File: src/rtl/sprite_blit_engine_if.sv
// Bus between the game datapath and the sprite blit engine: the command
// fields, the shared ROM address/data pair and the VGA plot outputs.
interface sprite_blit_engine_if #(
  parameter int XW = 8,
  parameter int YW = 7,
  parameter int CW = 3,
  parameter int AW = 15,
  parameter int DW = 8
);
  logic          start;
  logic          abort;
  logic [XW-1:0] x0;
  logic [YW-1:0] y0;
  logic [DW-1:0] w;
  logic [DW-1:0] h;
  logic [AW-1:0] base_addr;
  logic          fill_en;
  logic [CW-1:0] fill_color;
  logic          mirror;
  logic          key_en;
  logic [CW-1:0] key_color;
  logic [AW-1:0] rom_addr;
  logic [CW-1:0] rom_q;
  logic [XW-1:0] x;
  logic [YW-1:0] y;
  logic [CW-1:0] color;
  logic          plot;
  logic          busy;
  logic          done;

  // Game FSM / ROM side: issues commands, returns ROM data
  modport master (
    output start, abort, x0, y0, w, h, base_addr, fill_en, fill_color,
           mirror, key_en, key_color, rom_q,
    input  rom_addr, x, y, color, plot, busy, done
  );

  // Engine side
  modport slave (
    input  start, abort, x0, y0, w, h, base_addr, fill_en, fill_color,
           mirror, key_en, key_color, rom_q,
    output rom_addr, x, y, color, plot, busy, done
  );
endinterface

File: src/rtl/sprite_blit_engine.sv
// Programmable rectangle/sprite draw engine: scans a W x H rectangle one
// pixel per clock, fetches colour from ROM (or uses a solid fill), applies
// mirroring, colour-key transparency and screen-edge clipping.
module sprite_blit_engine #(
  parameter int XW       = 8,
  parameter int YW       = 7,
  parameter int CW       = 3,
  parameter int AW       = 15,
  parameter int DW       = 8,
  parameter int SCREEN_W = 160,
  parameter int SCREEN_H = 120,
  parameter int ROM_LAT  = 1
) (
  input logic                clk,
  input logic                reset,
  sprite_blit_engine_if.slave bus
);
  // Coordinate sums are wide enough to keep the carry out of x0+col / y0+row
  localparam int CXW = ((XW > DW) ? XW : DW) + 1;
  localparam int CYW = ((YW > DW) ? YW : DW) + 1;

  typedef enum logic [1:0] {IDLE, SCAN, DRAIN, DONE} state_t;

  typedef struct packed {
    logic [XW-1:0] x0;
    logic [YW-1:0] y0;
    logic [DW-1:0] w;
    logic [DW-1:0] h;
    logic          fill_en;
    logic [CW-1:0] fill_color;
    logic          mirror;
    logic          key_en;
    logic [CW-1:0] key_color;
  } cmd_t;

  state_t                    state_q, state_d;
  cmd_t                      cmd_q, cmd_d;
  logic [DW-1:0]             col_q, col_d, row_q, row_d;
  logic [AW-1:0]             rowbase_q, rowbase_d;
  logic [1:0]                drn_q, drn_d;
  logic [ROM_LAT:1]          vld_q, vld_d, clip_q, clip_d;
  logic [ROM_LAT:1][XW-1:0]  px_q, px_d;
  logic [ROM_LAT:1][YW-1:0]  py_q, py_d;
  logic [XW-1:0]             xh_q, xh_d;
  logic [YW-1:0]             yh_q, yh_d;
  logic [CW-1:0]             ch_q, ch_d;

  logic           kill;
  logic [CXW-1:0] xs;
  logic [CYW-1:0] ys;
  logic [DW-1:0]  acol;
  logic           key_hit, plot_o;
  logic [CW-1:0]  col_o;

  // Pixel issue: coordinates, clip flag and ROM address of the current pixel
  always_comb begin
    kill = bus.abort && (state_q != IDLE);
    xs   = CXW'(cmd_q.x0) + CXW'(col_q);
    ys   = CYW'(cmd_q.y0) + CYW'(row_q);
    acol = cmd_q.mirror ? (cmd_q.w - DW'(1) - col_q) : col_q;
  end
  assign bus.rom_addr = rowbase_q + AW'(acol);

  // Control FSM: command capture, raster scan counters and drain timing
  always_comb begin
    state_d   = state_q;
    cmd_d     = cmd_q;
    col_d     = col_q;
    row_d     = row_q;
    rowbase_d = rowbase_q;
    drn_d     = drn_q;
    case (state_q)
      IDLE: if (bus.start && !bus.abort) begin
        cmd_d     = '{x0: bus.x0, y0: bus.y0, w: bus.w, h: bus.h,
                      fill_en: bus.fill_en, fill_color: bus.fill_color,
                      mirror: bus.mirror, key_en: bus.key_en,
                      key_color: bus.key_color};
        col_d     = '0;
        row_d     = '0;
        rowbase_d = bus.base_addr;
        drn_d     = '0;
        state_d   = (bus.w == '0 || bus.h == '0) ? DRAIN : SCAN;
      end
      SCAN: begin
        if (col_q == cmd_q.w - DW'(1)) begin
          col_d     = '0;
          row_d     = row_q + DW'(1);
          rowbase_d = rowbase_q + AW'(cmd_q.w);
          if (row_q == cmd_q.h - DW'(1)) state_d = DRAIN;
        end else begin
          col_d = col_q + DW'(1);
        end
      end
      // Wait ROM_LAT cycles so the last issued pixel reaches the output
      DRAIN: begin
        if (drn_q == 2'(ROM_LAT - 1)) state_d = DONE;
        else                          drn_d   = drn_q + 2'd1;
      end
      DONE:    state_d = IDLE;
      default: state_d = IDLE;
    endcase
    if (kill) state_d = IDLE;
  end

  // Pixel pipeline: ROM_LAT stages so coordinates line up with rom_q
  always_comb begin
    vld_d     = vld_q;
    clip_d    = clip_q;
    px_d      = px_q;
    py_d      = py_q;
    vld_d[1]  = (state_q == SCAN);
    clip_d[1] = (xs >= CXW'(SCREEN_W)) || (ys >= CYW'(SCREEN_H));
    px_d[1]   = xs[XW-1:0];
    py_d[1]   = ys[YW-1:0];
    for (int k = 2; k <= ROM_LAT; k++) begin
      vld_d[k]  = vld_q[k-1];
      clip_d[k] = clip_q[k-1];
      px_d[k]   = px_q[k-1];
      py_d[k]   = py_q[k-1];
    end
    if (kill) vld_d = '0;
  end

  // Plot decision; x/y/colour hold their last plotted values otherwise
  always_comb begin
    key_hit = cmd_q.key_en && !cmd_q.fill_en && (bus.rom_q == cmd_q.key_color);
    plot_o  = vld_q[ROM_LAT] && !clip_q[ROM_LAT] && !key_hit;
    col_o   = cmd_q.fill_en ? cmd_q.fill_color : bus.rom_q;
    xh_d    = plot_o ? px_q[ROM_LAT] : xh_q;
    yh_d    = plot_o ? py_q[ROM_LAT] : yh_q;
    ch_d    = plot_o ? col_o         : ch_q;
  end

  assign bus.plot  = plot_o;
  assign bus.x     = xh_d;
  assign bus.y     = yh_d;
  assign bus.color = ch_d;
  assign bus.busy  = (state_q != IDLE);
  assign bus.done  = (state_q == DONE);

  // State registers
  always_ff @(posedge clk or posedge reset) begin
    if (reset) begin
      state_q   <= IDLE;
      cmd_q     <= '0;
      col_q     <= '0;
      row_q     <= '0;
      rowbase_q <= '0;
      drn_q     <= '0;
      vld_q     <= '0;
      clip_q    <= '0;
      px_q      <= '0;
      py_q      <= '0;
      xh_q      <= '0;
      yh_q      <= '0;
      ch_q      <= '0;
    end else begin
      state_q   <= state_d;
      cmd_q     <= cmd_d;
      col_q     <= col_d;
      row_q     <= row_d;
      rowbase_q <= rowbase_d;
      drn_q     <= drn_d;
      vld_q     <= vld_d;
      clip_q    <= clip_d;
      px_q      <= px_d;
      py_q      <= py_d;
      xh_q      <= xh_d;
      yh_q      <= yh_d;
      ch_q      <= ch_d;
    end
  end
endmodule

File: src/flat_wrapper.sv
// flat-port wrapper written by rule: the top's interface ports become plain ports
module sprite_blit_engine_flat 
#(
  parameter int XW       = 8,
  parameter int YW       = 7,
  parameter int CW       = 3,
  parameter int AW       = 15,
  parameter int DW       = 8,
  parameter int SCREEN_W = 160,
  parameter int SCREEN_H = 120,
  parameter int ROM_LAT  = 1
)
  (clk, reset, bus_start, bus_abort, bus_x0, bus_y0, bus_w, bus_h, bus_base_addr, bus_fill_en, bus_fill_color, bus_mirror, bus_key_en, bus_key_color, bus_rom_q, bus_rom_addr, bus_x, bus_y, bus_color, bus_plot, bus_busy, bus_done);
  sprite_blit_engine_if #(.XW(XW), .YW(YW), .CW(CW), .AW(AW), .DW(DW)) bus_i ();
  input logic clk;
  input logic reset;
  input wire logic [$bits(bus_i.start)-1:0] bus_start;
  input wire logic [$bits(bus_i.abort)-1:0] bus_abort;
  input wire logic [$bits(bus_i.x0)-1:0] bus_x0;
  input wire logic [$bits(bus_i.y0)-1:0] bus_y0;
  input wire logic [$bits(bus_i.w)-1:0] bus_w;
  input wire logic [$bits(bus_i.h)-1:0] bus_h;
  input wire logic [$bits(bus_i.base_addr)-1:0] bus_base_addr;
  input wire logic [$bits(bus_i.fill_en)-1:0] bus_fill_en;
  input wire logic [$bits(bus_i.fill_color)-1:0] bus_fill_color;
  input wire logic [$bits(bus_i.mirror)-1:0] bus_mirror;
  input wire logic [$bits(bus_i.key_en)-1:0] bus_key_en;
  input wire logic [$bits(bus_i.key_color)-1:0] bus_key_color;
  input wire logic [$bits(bus_i.rom_q)-1:0] bus_rom_q;
  output wire logic [$bits(bus_i.rom_addr)-1:0] bus_rom_addr;
  output wire logic [$bits(bus_i.x)-1:0] bus_x;
  output wire logic [$bits(bus_i.y)-1:0] bus_y;
  output wire logic [$bits(bus_i.color)-1:0] bus_color;
  output wire logic [$bits(bus_i.plot)-1:0] bus_plot;
  output wire logic [$bits(bus_i.busy)-1:0] bus_busy;
  output wire logic [$bits(bus_i.done)-1:0] bus_done;
  assign bus_i.start = bus_start;
  assign bus_i.abort = bus_abort;
  assign bus_i.x0 = bus_x0;
  assign bus_i.y0 = bus_y0;
  assign bus_i.w = bus_w;
  assign bus_i.h = bus_h;
  assign bus_i.base_addr = bus_base_addr;
  assign bus_i.fill_en = bus_fill_en;
  assign bus_i.fill_color = bus_fill_color;
  assign bus_i.mirror = bus_mirror;
  assign bus_i.key_en = bus_key_en;
  assign bus_i.key_color = bus_key_color;
  assign bus_i.rom_q = bus_rom_q;
  assign bus_rom_addr = bus_i.rom_addr;
  assign bus_x = bus_i.x;
  assign bus_y = bus_i.y;
  assign bus_color = bus_i.color;
  assign bus_plot = bus_i.plot;
  assign bus_busy = bus_i.busy;
  assign bus_done = bus_i.done;
  sprite_blit_engine #(.XW(XW), .YW(YW), .CW(CW), .AW(AW), .DW(DW), .SCREEN_W(SCREEN_W), .SCREEN_H(SCREEN_H), .ROM_LAT(ROM_LAT)) u_core (.clk(clk), .reset(reset), .bus(bus_i));
endmodule
File: config.mk
export PLATFORM = asap7
export DESIGN_NAME = sprite_blit_engine_flat
export DESIGN_NICKNAME = d
export VERILOG_FILES = /design/src/rtl/sprite_blit_engine_if.sv /design/src/rtl/sprite_blit_engine.sv /design/src/flat_wrapper.sv
export SDC_FILE = /design/constraint.sdc
export NUM_CORES = 1
export LEC_CHECK = 0
export ABC_AREA = 1
export BUFFER_PORTS_ARGS = -buffer_cell BUFx2_ASAP7_75t_R
export CORE_UTILIZATION = 54
export CORNER = TC
export DETAILED_ROUTE_END_ITERATION = 8
export GPL_ROUTABILITY_DRIVEN = 0
export GPL_TIMING_DRIVEN = 0
export HOLD_SLACK_MARGIN = 2.0
export PLACE_DENSITY = 0.76
export SLEW_MARGIN = 10
export SYNTH_ARGS = -nofsm -noshare
export SYNTH_HDL_FRONTEND = slang
export SYNTH_SLANG_ARGS = --single-unit
File: constraint.sdc
# times in ps, capacitances in fF
create_clock -name clk -period 1710 [get_ports clk]
set_input_delay 256.5 -clock clk [delete_from_list [all_inputs] [get_ports clk]]
set_output_delay 256.5 -clock clk [all_outputs]
set_load 1 [all_outputs]
==> Flow_metrics.wiki <==
{| class="wikitable"
! Metric !! Value
|-
| Fmax achieved || 1130 MHz
|-
| Period Utilization, post-route || 51.8%
|-
| Fin. Hold Viols || 0
|-
| Max-cap check violation count || 0
|-
| Start point of the critical path || u_core.cmd_q[17]
|-
| Clock latency on the worst-skew pair || 71 ps
|-
| Power per cell area || 4840 nW/um^2
|-
| Sinks on the clock net || 110
|-
| Effective utilization at floorplan || 54.9%
|-
| Number of vias per cell after detailed routing || 6.36
|-
| Floorplan die area || 255 sq um
|-
| Remaining Overflow, GRT || 0
|-
| Fin nets || 1092
|-
| Tmin final || 886 ps
|-
| Total standard cell area after synthesis || 105 sq um
|-
| Average cell area after synthesis || 0.133 sq um
|-
| Final count of negative-setup-slack endpoints || 0
|-
| Detail Route M4 WL || 164 microns
|-
| Max stage delay cell, worst path || DFFASRHQNx1_ASAP7_75t_R
|-
| Cell family with the largest share of critical-path delay || adder cells
|-
| Post-route insts no fill || 1115
|-
| Distinct cell type count after synthesis || 42
|-
| Max transition margin || 71.6%
|-
| M2 wire length || 717 microns
|-
| DRT Wirelength || 2000 microns
|-
| M3 routed wirelength || 1040 microns
|-
| Hold buffers post-CTS || 0
|-
| TritonCTS buffer count || 9
|-
| Setup crit end || bus_rom_addr[10]
|-
| Number of levels in the clock H-tree || 3
|-
| Most used flip-flop cell after synthesis || DFFASRHQNx1_ASAP7_75t_R
|-
| Maximum number of pins on one net before global-route repair || 48
|-
| Aggregate global-route resource usage || 9.73%
|-
| Detailed placer's ending HPWL || 1610 microns
|-
| Min-delay worst type || reg -> reg
|-
| Depth of the critical timing path with buffers and inverters included || 14
|-
| Length in cells of the worst reg-to-reg path || 18
|-
| Slew at the pin with the worst max-slew slack || 90.8 ps
|-
| Flip-flop and latch count after synthesis || 110
|-
| Startpoint class of the critical path || register
|-
| Highest ir drop seen on vdd || 1.24 mV
|-
| Routed Antenna Nets || 0
|-
| Clock edge transition at the registers on the reported setup and hold paths || 33 ps
|-
| Number of detailed-route iterations in the first pass || 4
|-
| Crit. End Element || output port
|-
| Antenna fix cells || 0
|-
| Worst path setup slack after routing || 824 ps
|-
| Number of global-route vias before repair || 6785
|-
| Most common cell on crit path || FAx1_ASAP7_75t_R
|-
| Share of post-route cells with drive strength above 1 || 26.9%
|-
| Worst setup slack after placement || 906 ps
|-
| IO Count || 98
|-
| Core region area || 192 sq um
|-
| Cell breakdown of the critical path || BUFx6f > XOR2x2 > FAx1 > FAx1 > AO21x1 > FAx1 > INVx1 > FAx1 > NAND3x1 > AOI21x1 > AOI21x1 > NOR3x1 > XOR2x1 > BUFx2
|-
| Largest fanout of any net on the critical path || 10
|-
| Total setup buffers inserted after CTS || 0
|-
| Fill cell instance count of the final layout || 1109
|-
| Outcome || finished, final reports clean
|-
| Number of buffers added on ports || 97
|-
| Post-synth ARST share || 100%
|-
| Portion of the post-synthesis area used by sequential elements || 39.6%
|-
| Slew Limit Fails || 0
|-
| Setup repair after global routing missed its margin || false
|-
| Type of the worst setup path || reg -> out
|-
| Total Neg Setup Slack || 0 ps
|-
| Worst path max stage delay || 81 ps
|-
| # DRC || 0
|-
| Area growth from synthesis to final layout || 16.9%
|-
| Warnings from Yosys || 1
|-
| Worst reg2reg setup slack || 1155 ps
|-
| Clock skew || 5.80 ps
|-
| Critical Path RT || 1454 ps
|-
| Number of standard cells after synthesis || 789
|-
| Std cell rows || 51
|-
| Placed Instances || 1099
|-
| Max clock buf depth || 2
|-
| Crit Reg-Reg Startpoint || u_core.cmd_q[17]
|-
| Violation count after the first detailed-route iteration || 90
|-
| Leakage power total || 79.8 nW
|-
| Bufs and invs on worst path || 3
|-
| Clock tree from TritonCTS || built
|-
| Worst reg2reg endpoint || u_core.rowbase_q[12]
|-
| Via total after detailed routing || 7089
|-
| Arrival time of data at the critical path endpoint || 629 ps
|-
| Post-DR wirelength/cell || 1.80 microns
|-
| Clk root buf || BUFx4_ASAP7_75t_R
|-
| Die span in x || 16.0 microns
|-
| Post-cts gate resize count || 0
|-
| Global-route wire length before repair || 3230 microns
|-
| DIE HEIGHT || 16.0 microns
|}
placed cells by master, fill, tap and decap left out, types with 2 or more instances in the layout:
master and count:
INVx4_ASAP7_75t_R 2, AOI21x1_ASAP7_75t_R 30, INVx2_ASAP7_75t_R 6, AO22x1_ASAP7_75t_R 3
BUFx3_ASAP7_75t_R 3, DFFASRHQNx1_ASAP7_75t_R 110, AND3x1_ASAP7_75t_R 19, XNOR2x2_ASAP7_75t_R 3
BUFx2_ASAP7_75t_R 126, BUFx10_ASAP7_75t_R 2, AND2x2_ASAP7_75t_R 17, NAND2x2_ASAP7_75t_R 3
BUFx4_ASAP7_75t_R 9, AND4x1_ASAP7_75t_R 3, OA21x2_ASAP7_75t_R 38, TIEHIx1_ASAP7_75t_R 110
FAx1_ASAP7_75t_R 22, AND5x1_ASAP7_75t_R 4, NOR3x2_ASAP7_75t_R 2, OAI21x1_ASAP7_75t_R 26
INVx1_ASAP7_75t_R 135, NOR3x1_ASAP7_75t_R 3, MAJx2_ASAP7_75t_R 2, NAND3x1_ASAP7_75t_R 7
OR4x1_ASAP7_75t_R 2, OR3x1_ASAP7_75t_R 11, BUFx24_ASAP7_75t_R 2, AO21x1_ASAP7_75t_R 86
XOR2x1_ASAP7_75t_R 4, XOR2x2_ASAP7_75t_R 33, OA211x2_ASAP7_75t_R 6, NAND2x1_ASAP7_75t_R 61
BUFx6f_ASAP7_75t_R 4, NOR2x2_ASAP7_75t_R 4, NOR2x1_ASAP7_75t_R 100
Yosys cell counts, types with 2 or more instances:
library cell / number / area, sq um
INVx1_ASAP7_75t_R: 136 / 5.95
DFFASRHQNx1_ASAP7_75t_R: 110 / 41.7
NOR2x1_ASAP7_75t_R: 100 / 8.75
AO21x1_ASAP7_75t_R: 86 / 7.52
NAND2x1_ASAP7_75t_R: 61 / 5.34
OA21x2_ASAP7_75t_R: 38 / 3.88
XOR2x2_ASAP7_75t_R: 33 / 5.29
AOI21x1_ASAP7_75t_R: 30 / 3.50
BUFx2_ASAP7_75t_R: 29 / 2.11
OAI21x1_ASAP7_75t_R: 26 / 3.03
FAx1_ASAP7_75t_R: 22 / 4.49
AND3x1_ASAP7_75t_R: 19 / 1.66
AND2x2_ASAP7_75t_R: 17 / 1.49
OR3x1_ASAP7_75t_R: 11 / 0.962
NAND3x1_ASAP7_75t_R: 7 / 1.12
INVx2_ASAP7_75t_R: 6 / 0.350
OA211x2_ASAP7_75t_R: 6 / 0.700
AND5x1_ASAP7_75t_R: 4 / 0.467
BUFx6f_ASAP7_75t_R: 4 / 0.583
NOR2x2_ASAP7_75t_R: 4 / 0.583
XOR2x1_ASAP7_75t_R: 4 / 0.700
AND4x1_ASAP7_75t_R: 3 / 0.306
AO22x1_ASAP7_75t_R: 3 / 0.394
BUFx3_ASAP7_75t_R: 3 / 0.262
NAND2x2_ASAP7_75t_R: 3 / 0.437
NOR3x1_ASAP7_75t_R: 3 / 0.481
XNOR2x2_ASAP7_75t_R: 3 / 0.481
MAJx2_ASAP7_75t_R: 2 / 0.262
NOR3x2_ASAP7_75t_R: 2 / 0.583
OR4x1_ASAP7_75t_R: 2 / 0.204
worst register-to-register path: cells and delay by family (launching register included):
kind                     cells  stage delay, ps
adder cells (fa/ha/maj)      5             151
AO/OA/AOI/OAI                4              84
buffers and inverters        4              90
flip-flops                   1              79
XOR/XNOR                     1              34
AND/OR/NAND/NOR              4             101
area by class of cell:
class                           instances  area (sq um)  area share (%)
Multi-Input combinational cell        499          54.2            44.0
Sequential cell                       110          41.7            33.9
Timing Repair Buffer                   99          7.95            6.45
Inverter                              142          6.34            5.15
Tie cell                              110          4.81            3.91
Buffer                                 37          3.08            2.50
Tap cell                              102          2.97            2.42
Clock buffer                           11          1.33            1.08
Clock inverter                          5         0.773           0.627
power breakdown:
part,internal (mW),switching (mW),leakage (nW)
combinational,0.188,0.210,58.2
sequential,0.126,0.0279,19.2
clock,0.0166,0.0277,2.42
cells by family (layout without fill, tap and decap cells):
kind of cell / count (synthesis) / count (layout) / synth area share (%)
AND/OR/NAND/NOR: 240 / 240 / 21.8
AO/OA/AOI/OAI: 194 / 194 / 18.8
flip-flops: 110 / 110 / 39.6
other: 1 / 110 / 0.0415
XOR/XNOR: 41 / 41 / 6.31
adder cells (fa/ha/maj): 24 / 24 / 4.51
buffers and inverters: 179 / 294 / 8.90
metal layers:
metal | share of wire (%) | up-vias | global-route usage, %
M1 | - | 2743 | -
M2 | 36 | 3923 | 21.9
M3 | 52 | 346 | 20.4
M4 | 8.2 | 77 | 2.16
M5 | 3.9 | 0 | 3.00
M6 | 0 | 0 | 0
M7 | 0 | - | 0
through the flow:
stage / utilization (%) / cell area (sq um) / power (mW) / hold WS (ps)
final: 64.2 / 123 / 0.596 / 54.5
after CTS: 64.2 / 123 / 0.599 / 55.1
after global placement: 62.6 / 120 / 0.552 / 56.1
after detailed placement: 63.1 / 121 / 0.556 / 56.7
after floorplan: - / 110 / 0.487 / 54.8
after global routing: 64.2 / 123 / 0.622 / 57.5
registers in the layout (all words and copies together), names as in the netlist, 2 cells and up:
register and count:
u_core.xh_q 8, u_core.py_q 7, u_core.ch_q 3, u_core.col_q 8, u_core.rowbase_q 15, u_core.drn_q 2, u_core.px_q 8, u_core.state_q 2
u_core.cmd_q 40, u_core.yh_q 7, u_core.row_q 8
worst min-delay path by stage:
stage	depth (start not counted)	slack [ps]	startpoint	to
3_3_place_gp	1	56	u_core.drn_q[1]	u_core.drn_q[1]
6_report	1	55	u_core.drn_q[1]	u_core.drn_q[1]
3_5_place_dp	1	57	u_core.drn_q[1]	u_core.drn_q[1]
4_1_cts	1	55	u_core.drn_q[1]	u_core.drn_q[1]
5_1_grt	1	57	u_core.drn_q[1]	u_core.drn_q[1]
2_1_floorplan	1	55	u_core.drn_q[1]	u_core.drn_q[1]
No activity file was read; power rests on OpenSTA's default activity.
